**src/rtl/pci_bus_arbiter.sv**
```systemverilog
// Round-robin PCI bus arbiter: grants one initiator at a time, watches FRAME/IRDY
// for bus idle, revokes unused grants after GNT_TIMEOUT and bounds contended tenures.
module pci_bus_arbiter #(
  parameter int N_REQ       = 4,
  parameter int GNT_TIMEOUT = 16,
  parameter int MAX_PHASES  = 8
) (
  input  logic             CLK,
  input  logic             RST,
  input  logic [N_REQ-1:0] REQ,
  input  logic             FRAME,
  input  logic             IRDY,
  input  logic             TRDY,
  output logic [N_REQ-1:0] GNT,
  output logic [2:0]       OWNER,
  output logic             OWNER_VALID,
  output logic             BUS_IDLE,
  output logic             TIMEOUT_EV
);

  typedef enum logic [1:0] {S_IDLE, S_GRANTED, S_BUSY, S_TURN} state_t;

  state_t           state_q, state_nxt;
  logic [2:0]       ptr_q, ptr_nxt;
  logic [2:0]       owner_q, owner_nxt;
  logic             owner_vld_q, owner_vld_nxt;
  logic [N_REQ-1:0] gnt_q, gnt_nxt;
  logic [7:0]       tcnt_q, tcnt_nxt;
  logic [7:0]       pcnt_q, pcnt_nxt;
  logic             tmo_q, tmo_nxt;
  logic             bus_idle_q;

  logic             bus_idle_now;
  logic             data_phase;
  logic [7:0]       pcnt_upd;
  logic             owner_req;
  logic             others_req;
  logic             tmo_hit;
  logic             budget_hit;
  logic             win_vld;
  logic [2:0]       win_idx;
  logic [N_REQ-1:0] win_onehot;
  logic [3:0]       cand;

  assign bus_idle_now = FRAME & IRDY;
  assign data_phase   = ~IRDY & ~TRDY;
  assign pcnt_upd     = (data_phase && pcnt_q != 8'hFF) ? pcnt_q + 8'd1 : pcnt_q;
  assign tmo_hit      = bus_idle_now && (tcnt_q == 8'(GNT_TIMEOUT - 1));
  // Budget uses the count including this edge's phase, so GNT drops right after phase MAX_PHASES.
  assign budget_hit   = others_req && (pcnt_upd >= 8'(MAX_PHASES));

  always_comb begin
    owner_req  = 1'b0;
    others_req = 1'b0;
    for (int i = 0; i < N_REQ; i++) begin
      if (3'(i) == owner_q) owner_req = !REQ[i];
      else if (!REQ[i])     others_req = 1'b1;
    end
  end

  // Rotating search: first low REQ at or after the pointer, wrapping modulo N_REQ.
  always_comb begin
    win_vld = 1'b0;
    win_idx = '0;
    cand    = '0;
    for (int i = 0; i < N_REQ; i++) begin
      cand = {1'b0, ptr_q} + 4'(i);
      if (cand >= 4'(N_REQ)) cand = cand - 4'(N_REQ);
      for (int j = 0; j < N_REQ; j++) begin
        if (!win_vld && cand == 4'(j) && !REQ[j]) begin
          win_vld = 1'b1;
          win_idx = 3'(j);
        end
      end
    end
    win_onehot = {{(N_REQ-1){1'b0}}, 1'b1} << win_idx;
  end

  always_ff @(posedge CLK) begin
    if (!RST) state_q <= S_IDLE;
    else      state_q <= state_nxt;
  end

  always_comb begin
    state_nxt = state_q;
    case (state_q)
      S_IDLE:    if (win_vld) state_nxt = S_GRANTED;
      S_GRANTED: begin
        if (!FRAME)                    state_nxt = S_BUSY;
        else if (!owner_req || tmo_hit) state_nxt = S_IDLE;
      end
      S_BUSY:    if (bus_idle_now) state_nxt = S_TURN;
      default:   state_nxt = S_IDLE;
    endcase
  end

  always_comb begin
    gnt_nxt       = gnt_q;
    owner_nxt     = owner_q;
    owner_vld_nxt = owner_vld_q;
    ptr_nxt       = ptr_q;
    tcnt_nxt      = tcnt_q;
    pcnt_nxt      = pcnt_q;
    tmo_nxt       = 1'b0;
    case (state_q)
      S_IDLE: begin
        gnt_nxt = '1;
        if (win_vld) begin
          gnt_nxt       = ~win_onehot;
          owner_nxt     = win_idx;
          owner_vld_nxt = 1'b1;
          tcnt_nxt      = '0;
          ptr_nxt       = (win_idx == 3'(N_REQ - 1)) ? 3'd0 : win_idx + 3'd1;
        end
      end
      S_GRANTED: begin
        if (state_nxt == S_BUSY) begin
          pcnt_nxt = '0;
        end else if (state_nxt == S_IDLE) begin
          gnt_nxt       = '1;
          owner_vld_nxt = 1'b0;
          // An owner that withdrew its request is not a timeout.
          tmo_nxt       = owner_req;
        end else if (bus_idle_now) begin
          tcnt_nxt = tcnt_q + 8'd1;
        end
      end
      S_BUSY: begin
        pcnt_nxt = pcnt_upd;
        if (budget_hit || !owner_req || bus_idle_now) gnt_nxt = '1;
        if (bus_idle_now) owner_vld_nxt = 1'b0;
      end
      default: gnt_nxt = '1;
    endcase
  end

  always_ff @(posedge CLK) begin
    if (!RST) begin
      gnt_q       <= '1;
      owner_q     <= '0;
      owner_vld_q <= 1'b0;
      ptr_q       <= '0;
      tcnt_q      <= '0;
      pcnt_q      <= '0;
      tmo_q       <= 1'b0;
      bus_idle_q  <= 1'b1;
    end else begin
      gnt_q       <= gnt_nxt;
      owner_q     <= owner_nxt;
      owner_vld_q <= owner_vld_nxt;
      ptr_q       <= ptr_nxt;
      tcnt_q      <= tcnt_nxt;
      pcnt_q      <= pcnt_nxt;
      tmo_q       <= tmo_nxt;
      bus_idle_q  <= bus_idle_now;
    end
  end

  assign GNT         = gnt_q;
  assign OWNER       = owner_q;
  assign OWNER_VALID = owner_vld_q;
  assign BUS_IDLE    = bus_idle_q;
  assign TIMEOUT_EV  = tmo_q;

endmodule

```
**config.mk**
```make
export PLATFORM = ihp-sg13g2
export DESIGN_NAME = pci_bus_arbiter
export DESIGN_NICKNAME = d
export VERILOG_FILES = /design/src/rtl/pci_bus_arbiter.sv
export SDC_FILE = /design/constraint.sdc
export NUM_CORES = 1
export LEC_CHECK = 0
export BUFFER_PORTS_ARGS = -buffer_cell sg13g2_buf_2
export CAP_MARGIN = 15
export CORE_UTILIZATION = 55
export CTS_BUF_LIST = sg13g2_buf_2 sg13g2_buf_4 sg13g2_buf_8
export CTS_CLUSTER_DIAMETER = 150
export DETAILED_ROUTE_END_ITERATION = 10
export GPL_ROUTABILITY_DRIVEN = 0
export PLACE_DENSITY_LB_ADDON = 0.25
export SETUP_SLACK_MARGIN = 0.5
export SYNTH_ARGS = -nofsm -noshare
export SYNTH_HDL_FRONTEND = slang
export SYNTH_SLANG_ARGS = --single-unit
```
**constraint.sdc**
```tcl
create_clock -name CLK -period 4 [get_ports CLK]
set_clock_uncertainty 0.1 [all_clocks]
set_input_delay 0 -clock CLK [delete_from_list [all_inputs] [get_ports CLK]]
set_output_delay 0 -clock CLK [all_outputs]
set_load 0.01 [all_outputs]
```
==> results of run 1 <==
-- synthesized netlist by cell type (all sizes together) --
master	instances	area share
dfrbpq	29	0.43
nand2	22	0.048
nor2	20	0.044
a21oi	16	0.049
nand3	15	0.041
o21ai	13	0.036
nand4	12	0.039
mux2	10	0.055
inv	9	0.017
nand2b	9	0.025
and2	8	0.022
nor2b	8	0.022
nor4	7	0.023
buf	6	0.016
nor3	6	0.016
a221oi	5	0.022
and3	5	0.019
and4	4	0.019
or2	4	0.011
nand3b	2	0.0077
xor2	2	0.0088
a22oi	1	0.0033
dlygate4sd2	1	0.0044
mux4	1	0.011
or3	1	0.0038
tiehi	1	0.0022
tielo	1	0.0022
xnor2	1	0.0044
-- timing repair --
item / 4_1_cts / 5_1_grt
endpoints found under the setup margin: 0 / 0
hold buffers: 6 / 0
hold endpoints to repair: 9 / 0
resized for setup: 0 / 0
setup buffers: 0 / 0
-- layout make-up --
cell class / count / area [um2] / area share
Inverter: 9 / 56.2 / 0.0144
Timing Repair Buffer: 32 / 318 / 0.0811
Clock inverter: 3 / 16.3 / 0.00417
Tie cell: 30 / 218 / 0.0556
Clock buffer: 9 / 131 / 0.0334
Multi-Input combinational cell: 172 / 1760 / 0.449
Sequential cell: 29 / 1420 / 0.363
-- logic make-up (layout without fill, tap and decap cells) --
logic type,count (synthesis),count (layout),share of synthesized area
AO/OA/AOI/OAI,35,35,0.109
other,2,30,0.00438
AND/OR/NAND/NOR,123,123,0.340
XOR/XNOR,3,3,0.0131
buffers and inverters,16,53,0.0377
multiplexers,11,11,0.0667
flip-flops,29,29,0.428
-- state kept, by name, indices dropped and copies added, names as in the netlist --
name / flops
ptr_q: 2
state_q: 2
GNT: 4
TIMEOUT_EV: 1
tcnt_q: 8
pcnt_q: 8
BUS_IDLE: 1
OWNER: 2
OWNER_VALID: 1
-- routing by layer --
| layer | wire [um] | up-vias |
|---|---|---|
| Metal1 | - | 908 |
| Metal2 | 3150 | 769 |
| Metal3 | 2440 | 42 |
| Metal4 | 158 | 4 |
| Metal5 | 18 | - |
-- tightest hold or removal path, stage by stage --
cell	delay [ps]
sg13g2_buf_2	70
sg13g2_nor2_1	80
sg13g2_nand3_1	60
sg13g2_xor2_1	80
sg13g2_nor2_1	40
-- worst max-delay path by stage --
stage,slack [ps],end,start,depth (start not counted)
finish,2610,tcnt_q[5],OWNER[0],4
CTS,2610,tcnt_q[5],OWNER[0],4
floorplan,2700,tcnt_q[5],OWNER[0],4
global route,2570,tcnt_q[5],OWNER[0],4
detailed placement,2630,tcnt_q[5],OWNER[0],4
global placement,2690,tcnt_q[5],OWNER[0],4
-- report_power, final --
part	internal, W	switching, W
combinational	0.0000353	0.0000494
clock	0.0000843	0.0000711
sequential	0.000403	0.00000834
-- metrics by stage --
step,cell area [um2],power (W)
after floorplan,3520,0.000471
after CTS,3920,0.000655
after detailed placement,3670,0.000495
after global placement,3670,0.000495
after global routing,3920,0.000680
final,3920,0.000652
==> flow_summary.rst, run 1 <==
.. list-table::
   :header-rows: 1

   * - Metric
     - Value
   * - Status
     - completed
   * - Mean instance size in the synthesized netlist
     - 15.1 um2
   * - Sequential share of the synthesized area
     - 0.428
   * - Share of the cycle needed by the critical path after routing
     - 0.347
   * - Critical Path Max Stage Delay
     - 340 ps
   * - Number of routed nets with antenna violations
     - 0
   * - Category of cells accounting for the largest share of critical-path delay
     - multiplexers
   * - Vias/cell
     - 6.07
   * - Filler instances
     - 315
   * - # clock sinks
     - 29
   * - Register bit total from synthesis
     - 29
   * - Area growth from synthesis to layout
     - 18.1%
   * - Endpoint type of the worst setup path
     - register
   * - Type of the most critical hold path
     - in -> reg
   * - Synth warnings
     - 1
   * - Clock network latency to the later pin of the worst-skew pair
     - 220 ps
   * - Clock H-tree levels
     - 3
   * - Max cap viols
     - 0
   * - CP startpoint kind
     - register
   * - Leak pwr
     - 135 nW
   * - Standard-cell row count
     - 20
   * - Clock-pin slew on the worst setup and hold paths
     - 40 ps
   * - Max-fanout violation count
     - 0
   * - Largest net degree at the start of global routing
     - 9
   * - Initial antenna violation count
     - 0
   * - Worst min-delay path endpoint
     - pcnt_q[0]
   * - Worst-case reg-to-reg path depth
     - 4
   * - Total routing resource utilization after global routing
     - 0.0690
   * - Count of inserted tapcells
     - 0
   * - Y dimension of the die
     - 113 um
   * - Metal4 Track Usage GR
     - 0.00115
   * - Placement-stage worst setup slack
     - 2630 ps
   * - Max Fclk
     - 721 MHz
   * - Number of buffers inserted by port buffering
     - 17
   * - Busiest grt layer
     - Metal2
   * - Register-to-register path setup slack
     - 2610 ps
   * - Final Hold Violating Endpoints
     - 0
   * - Worst hold path startpoint
     - IRDY
   * - Worst R2R Start
     - OWNER[0]
   * - Layout Utilization
     - 0.670
   * - Floorplan Core Area
     - 5840 um2
   * - Average detailed-routed wire length per instance
     - 20.3 um
   * - Horizontal die dimension
     - 113 um
   * - Metal2 usage
     - 0.181
   * - Crit path max-delay cell type
     - sg13g2_mux4_1
   * - Setup repair after global routing missed its margin
     - false
   * - Worst hold-check slack
     - 44.4 ps
   * - Final setup vio count
     - 0
   * - Total congestion overflow
     - 0
   * - Final worst setup slack
     - 2610 ps
   * - Post-layout instance count excluding filler cells
     - 284
   * - Initial Utilization
     - 0.568
   * - Combined area of all synthesized cells
     - 3320 um2
   * - Setup_tns
     - 0 ps
   * - Detailed-route via count
     - 1723
   * - Data required time of the critical path
     - 3990 ps
   * - Power per Cell Area
     - 166 nW/um2
   * - Critical path, cell by cell
     - mux4_1 -> nor4_1 -> mux2_1 -> a21oi_1
   * - Metal3 demand-to-capacity share in global routing
     - 0.103
   * - DRC violation count after routing
     - 0
   * - Worst vdd ir
     - 3.24 mV
   * - Detail Placement HPWL
     - 4370 um
   * - Root Buffer
     - sg13g2_buf_4
   * - # IOs
     - 19
   * - Die area
     - 12700 um2
   * - Vias in the first global route
     - 1679
   * - First-iteration detailed-routing DRC count
     - 95
   * - Global-route wire length before repair
     - 9730 um
   * - Clock tree buffer depth
     - 2
   * - Worst-Margin Slew
     - 299 ps
   * - Hold path cells
     - 5
   * - Capture instance of the worst register-to-register path
     - tcnt_q[5]
   * - Fin. max-slew vios
     - 0
   * - Leading cell types in the layout, fill and taps excluded
     - 29 x sg13g2_dfrbpq_1, 29 x sg13g2_tiehi, 22 x sg13g2_nand2_1
   * - Maximum fanout along the worst path
     - 6
   * - Clock tree from TritonCTS
     - built
   * - Ant diodes
     - 0
   * - Final routed wirelength across all metal layers
     - 5760 um
   * - Distinct cell type count of the synthesized netlist
     - 35
   * - Data arrival at the endpoint of the critical path
     - 1380 ps
   * - Clock buffers created by TritonCTS
     - 9
   * - First-pass iteration count of the detailed router
     - 4
   * - Post-layout min period
     - 1390 ps
   * - Buffers & Inverters on Critical Path
     - 0
   * - Number of nets in the final layout
     - 292
   * - Max-slew headroom at the worst pin
     - 0.881
   * - Share of cells above drive strength 1
     - 0.120
   * - Category of the most critical setup path
     - reg -> reg
   * - Placed Instances
     - 266
   * - Count of mapped cells out of synthesis
     - 219
Power figures use the tool's default switching activity.
==> run 2, diff against run 1 <==
Settings changed: ABC_AREA set to 1.
Clock period 4 ns to 1.2 ns, I/O delays scaled along.
==> flow_summary.rst, run 2 <==
.. list-table::
   :header-rows: 1

   * - Metric
     - Value
   * - Power after layout
     - 0.00457 W
   * - Most common cell after layout, fill and taps aside
     - sg13g2_buf_1
   * - Ant diodes
     - 0
   * - Worst hold-check slack
     - 17.2 ps
   * - Critical Path Max Stage Delay
     - 220 ps
   * - Setup repair after global routing missed its margin
     - true
   * - Detail Placement HPWL
     - 5590 um
   * - Type of the most critical hold path
     - in -> reg
   * - Total routing resource utilization after global routing
     - 0.0878
   * - Top-count cell post-synth
     - sg13g2_nand2_1
   * - Crit path max-delay cell type
     - sg13g2_dfrbpq_2
   * - Status
     - complete, but fails checks
   * - Final Hold Violating Endpoints
     - 0
   * - Horizontal die dimension
     - 116 um
   * - Category of the most critical setup path
     - reg -> reg
   * - Critical path's most frequent cell
     - sg13g2_buf_1
   * - Synth warnings
     - 1
   * - Detailed-route via count
     - 2805
   * - Most instantiated cells after synthesis
     - 54 x sg13g2_nand2_1, 44 x sg13g2_inv_1, 41 x sg13g2_nor2_1
   * - Data arrival at the endpoint of the critical path
     - 1830 ps
   * - Max-fanout violation count
     - 0
   * - Standard-cell row count
     - 20
   * - Most area-hungry cell type in the Yosys netlist
     - sg13g2_dfrbpq_1
   * - Clock-pin slew on the worst setup and hold paths
     - 40 ps
   * - CP startpoint kind
     - register
   * - Largest net degree at the start of global routing
     - 9
   * - Failing checks
     - setup timing
   * - Worst-Margin Slew
     - 233 ps
   * - Y dimension of the die
     - 116 um
   * - Area after detailed placement
     - 4720 um2
   * - # IOs
     - 19
   * - Register bit total from synthesis
     - 29
   * - Critical path, cell by cell
     - xnor2_1 -> nand2_1 -> nand2_2 -> nor3_2 -> buf_1 -> buf_1 -> buf_1 -> buf_2 -> nand3_1 -> nor2_1 -> nor3_1 -> and2_2 -> nor2_2 -> nand3_1 -> buf_1 -> nand2_1 -> nand2_1
   * - Count of mapped cells out of synthesis
     - 292
   * - Final setup vio count
     - 25
   * - Max Fclk
     - 546 MHz
   * - Power per Cell Area
     - 846 nW/um2
   * - Vias in the first global route
     - 2358
   * - DRC violation count after routing
     - 0
   * - First-pass iteration count of the detailed router
     - 5
   * - Root Buffer
     - sg13g2_buf_4
   * - Initial Utilization
     - 0.592
   * - Number of routed nets with antenna violations
     - 0
   * - Clock buffers created by TritonCTS
     - 9
   * - Area growth from synthesis to layout
     - 50.8%
   * - Clock tree buffer depth
     - 2
   * - Clock H-tree levels
     - 3
   * - Final routed wirelength across all metal layers
     - 10800 um
   * - Post-layout min period
     - 1830 ps
   * - Leak pwr
     - 89.6 nW
   * - Floorplan Core Area
     - 6060 um2
   * - Average detailed-routed wire length per instance
     - 22.9 um
   * - Share of cells above drive strength 1
     - 0.279
   * - Number of buffers inserted by port buffering
     - 17
   * - Combined area of all synthesized cells
     - 3590 um2
   * - Max-slew headroom at the worst pin
     - 0.907
   * - Area share of the largest cell type after synthesis
     - 0.396
   * - Synth Flop Type
     - sg13g2_dfrbpq_1
   * - Maximum fanout along the worst path
     - 7
   * - Cts-stage hold buffer count
     - 3
   * - Die area
     - 13400 um2
   * - Worst vdd ir
     - 11.2 mV
   * - Total congestion overflow
     - 0
   * - Vias/cell
     - 5.93
   * - Fin. max-slew vios
     - 0
   * - Clock network latency to the later pin of the worst-skew pair
     - 220 ps
   * - Wire length on Metal4
     - 1660 um
   * - Global-route wire length before repair
     - 13600 um
   * - Leading cell types in the layout, fill and taps excluded
     - 103 x sg13g2_buf_1, 40 x sg13g2_inv_1, 40 x sg13g2_nand2_1
   * - Clock tree from TritonCTS
     - built
   * - Share of the cycle needed by the critical path after routing
     - 1.53
   * - # clock sinks
     - 29
   * - Number of nets in the final layout
     - 477
   * - Initial antenna violation count
     - 0
   * - Endpoint type of the worst setup path
     - register
   * - Data required time of the critical path
     - 1200 ps
   * - Mean instance size in the synthesized netlist
     - 12.3 um2
   * - Routed length on Metal2
     - 5060 um
   * - First-iteration detailed-routing DRC count
     - 296
   * - Area of all placed cells without fillers
     - 5410 um2
   * - Routed wire length on Metal3
     - 4120 um
   * - Count of inserted tapcells
     - 0
   * - Max cap viols
     - 0
   * - Final worst setup slack
     - -631 ps
   * - Setup_tns
     - -10950 ps
   * - Sequential share of the synthesized area
     - 0.396
   * - Cell types occupying the most area after synthesis
     - sg13g2_dfrbpq_1 40%, sg13g2_nand2_1 11%, sg13g2_nor2_1 8.3%, sg13g2_inv_1 6.7%, sg13g2_nand3_1 6.6%
   * - Distinct cell type count of the synthesized netlist
     - 30
==> run 2: cell count changes after synthesis, sizes merged, moves of 5 or more <==
cell / before / now
o21ai: 13 / 8
nand4: 12 / 3
and2: 8 / 3
inv: 9 / 48
nand2: 22 / 65
mux2: 10 / 0
nor2: 20 / 55
nand3: 15 / 26
==> run 2: power breakdown <==
part / total [W] / switching (W) / internal [W]
logic: 0.00223 / 0.00124 / 0.000986
clock network: 0.000615 / 0.000270 / 0.000345
registers: 0.00173 / 0.000107 / 0.00162
total: 0.00457 / 0.00162 / 0.00295
==> run 2: area by class of cell <==
type	instances	area (um2)
multi-input combinational	209	2000
sequential	29	1430
timing repair buffer	141	1280
fill	184	655
inverter	48	292
tie	30	218
clock buffer	13	167
clock inverter	3	16.3
==> run 2: cell families (layout without fill, tap and decap cells) <==
logic type,Yosys count,count (layout),synth area share
AND/OR/NAND/NOR,178,178,0.425
AO/OA/AOI/OAI,28,28,0.0739
buffers and inverters,52,205,0.0886
other,2,30,0.00405
flip-flops,29,29,0.396
XOR/XNOR,3,3,0.0121
==> run 2: path summary, 6_finish.rpt <==
kind | from | endpoint | slack [ps] | depth (start not counted)
max | ptr_q[1] | GNT[1] | -630 | 17
min | FRAME | BUS_IDLE | 20 | 4
max reg2reg | ptr_q[1] | GNT[1] | -630 | 17
min reg2reg | OWNER_VALID | OWNER_VALID | 240 | 2
==> run 2: per-layer routing <==
metal   share of wire  vias up  GRT usage
Metal5        0.00065        -          0
Metal4           0.15        2    0.00490
Metal3           0.38      276      0.125
Metal2           0.47     1255      0.237
Metal1              -     1272          -
==> run 2: timing repair <==
action / in CTS / in global routing
resized for setup: 25 / 32
setup endpoints to repair: 30 / 30
hold endpoints to repair: 7 / 1
setup buffers: 13 / 7
pin swaps: 17 / 17
==> run 2: worst max-delay path, delay by kind of cell, from the launching register on <==
family | cells | cell delay [ps]
XOR/XNOR | 1 | 110
buffers and inverters | 5 | 440
flip-flops | 1 | 220
AND/OR/NAND/NOR | 11 | 840
==> run 2: stage by stage <==
step / std cells / setup slack (ps) / util
floorplan: 320 / -465 / -
global placement: 434 / -405 / 0.778
detailed placement: 434 / -504 / 0.778
CTS: 466 / -499 / 0.851
global route: 473 / -772 / 0.892
finish: 473 / -631 / 0.892
==> run 3, diff against run 2 <==
Settings changed: REMOVE_ABC_BUFFERS set to 1.
==> flow_summary.rst, run 3 (same netlist as run 2, synthesis figures left out) <==
.. list-table::
   :header-rows: 1

   * - Metric
     - Value
   * - Max cap viols
     - 0
   * - Worst min-delay path endpoint
     - OWNER_VALID
   * - Vias/cell
     - 6.47
   * - Initial antenna violation count
     - 0
   * - Final setup vio count
     - 27
   * - Category of the most critical setup path
     - reg -> reg
   * - # clock sinks
     - 29
   * - Leak pwr
     - 87.1 nW
   * - Floorplan Core Area
     - 6060 um2
   * - Worst vdd ir
     - 11.7 mV
   * - Max Fclk
     - 523 MHz
   * - Worst R2R Start
     - ptr_q[0]
   * - Clock tree buffer depth
     - 2
   * - Clock-pin slew on the worst setup and hold paths
     - 40 ps
   * - Die area
     - 13400 um2
   * - Final Hold Violating Endpoints
     - 0
   * - Power per Cell Area
     - 846 nW/um2
   * - Largest net degree at the start of global routing
     - 9
   * - Post-layout min period
     - 1910 ps
   * - Final worst setup slack
     - -711 ps
   * - Share of the cycle needed by the critical path after routing
     - 1.59
   * - Max-fanout violation count
     - 0
   * - Detailed-route via count
     - 3093
   * - Number of buffers inserted by port buffering
     - 17
   * - Capture instance of the worst register-to-register path
     - GNT[3]
   * - Clock tree from TritonCTS
     - built
   * - Y dimension of the die
     - 116 um
   * - Share of cells above drive strength 1
     - 0.310
   * - Ant diodes
     - 0
   * - Area growth from synthesis to layout
     - 51.5%
   * - Setup repair after global routing missed its margin
     - true
   * - Number of routed nets with antenna violations
     - 0
   * - # IOs
     - 19
   * - Initial Utilization
     - 0.592
   * - Fin. max-slew vios
     - 0
   * - Register-to-register path setup slack
     - -710 ps
   * - Maximum fanout along the worst path
     - 6
   * - Final routed wirelength across all metal layers
     - 13300 um
   * - Most common cell after layout, fill and taps aside
     - sg13g2_buf_1
   * - Total congestion overflow
     - 0
   * - Data required time of the critical path
     - 1190 ps
   * - Failing checks
     - setup timing
   * - Number of nets in the final layout
     - 486
   * - Clock network latency to the later pin of the worst-skew pair
     - 220 ps
   * - DRC violation count after routing
     - 0
   * - Vias in the first global route
     - 2513
   * - Status
     - complete, but fails checks
   * - Worst-case reg-to-reg path depth
     - 15
   * - First-pass iteration count of the detailed router
     - 4
   * - Max-slew headroom at the worst pin
     - 0.917
   * - Leading cell types in the layout, fill and taps excluded
     - 107 x sg13g2_buf_1, 39 x sg13g2_inv_1, 33 x sg13g2_nand2_1
   * - Average detailed-routed wire length per instance
     - 27.8 um
   * - Horizontal die dimension
     - 116 um
   * - Worst-Margin Slew
     - 208 ps
   * - Placement-stage worst setup slack
     - -548 ps
   * - Root Buffer
     - sg13g2_buf_4
   * - Clock H-tree levels
     - 3
   * - Count of inserted tapcells
     - 0
   * - CP startpoint kind
     - register
   * - Endpoint type of the worst setup path
     - register
   * - Standard-cell row count
     - 20
   * - Global-route wire length before repair
     - 15200 um
   * - Setup_tns
     - -13000 ps
   * - Total routing resource utilization after global routing
     - 0.0977
   * - Detail Placement HPWL
     - 5860 um
   * - Clock buffers created by TritonCTS
     - 9
   * - First-iteration detailed-routing DRC count
     - 366
   * - Type of the most critical hold path
     - in -> reg
   * - Hold path cells
     - 4
   * - Data arrival at the endpoint of the critical path
     - 1900 ps
   * - Worst hold path startpoint
     - RST
==> run 3: cell count changes in the layout (fill, tap and decap cells not counted), moves of 4 or more <==
cell,previous run,this run
sg13g2_nand2_2,25,32
sg13g2_buf_1,103,107
sg13g2_nor2_1,28,23
sg13g2_buf_2,26,32
sg13g2_buf_8,11,7
sg13g2_nand2_1,40,33
sg13g2_nor2_2,27,32
==> run 3: how the worst max path moves through the flow <==
| stage | cells after the start | startpoint | to |
|---|---|---|---|
| 4_1_cts | 13 | ptr_q[1] | tcnt_q[4] |
| 3_3_place_gp | 11 | ptr_q[0] | TIMEOUT_EV |
| 2_1_floorplan | 13 | ptr_q[1] | tcnt_q[1] |
| 3_5_place_dp | 16 | ptr_q[1] | ptr_q[1] |
| 6_report | 15 | ptr_q[0] | GNT[3] |
| 5_1_grt | 13 | ptr_q[0] | tcnt_q[4] |
==> run 3: final cells by class <==
class	count	area [um2]
flip-flops and latches	29	1430
clock inverters	3	16.3
tie cells	30	218
fillers	186	630
inverters	48	294
repair buffers	150	1290
multi-input cells	209	2040
clock buffers	9	131
==> run 3: stage by stage <==
step / hold slack [ps] / utilization / power, W / std cells / instance area (um2)
global placement: 91.2 / 0.785 / 0.00325 / 449 / 4760
finish: 69.4 / 0.896 / 0.00460 / 478 / 5430
detailed placement: 90.3 / 0.785 / 0.00332 / 449 / 4760
CTS: 37.5 / 0.857 / 0.00406 / 472 / 5200
floorplan: -31.0 / - / 0.00264 / 316 / 3740
global route: 81.6 / 0.896 / 0.00477 / 478 / 5430
==> run 3: repair_timing <==
| item | 4_1_cts | 5_1_grt |
|---|---|---|
| resized for setup | 54 | 42 |
| setup endpoints to repair | 30 | 31 |
| setup buffers | 9 | 6 |
| pin swaps | 14 | 29 |
| hold endpoints to repair | 8 | 0 |
| hold buffers | 2 | 0 |
==> run 3: power breakdown <==
group	total [W]	internal (W)	switching, W
combinational	0.00228	0.000947	0.00133
clock	0.000560	0.000282	0.000278
sequential	0.00176	0.00162	0.000134
==> run 3: critical path, stage by stage (launching register included) <==
cell and delay (ps):
sg13g2_dfrbpq_2 230, sg13g2_inv_2 60, sg13g2_nor2_2 70, sg13g2_nand2_2 60, sg13g2_nand2_2 80, sg13g2_nor3_2 110
sg13g2_nand4_1 210, sg13g2_nor3_2 150, sg13g2_buf_2 120, sg13g2_nand3_1 100, sg13g2_and2_2 130, sg13g2_nand2_2 60
sg13g2_buf_1 70, sg13g2_nand3_1 90, sg13g2_o21ai_1 80, sg13g2_nand2_1 80
==> run 3: layer usage <==
metal | routed length [um] | global-route usage | vias up
Metal3 | 4570 | 0.126 | 382
Metal2 | 6070 | 0.268 | 1403
Metal4 | 2570 | 0.0182 | 19
Metal5 | 78 | 0 | -
Metal1 | - | - | 1289
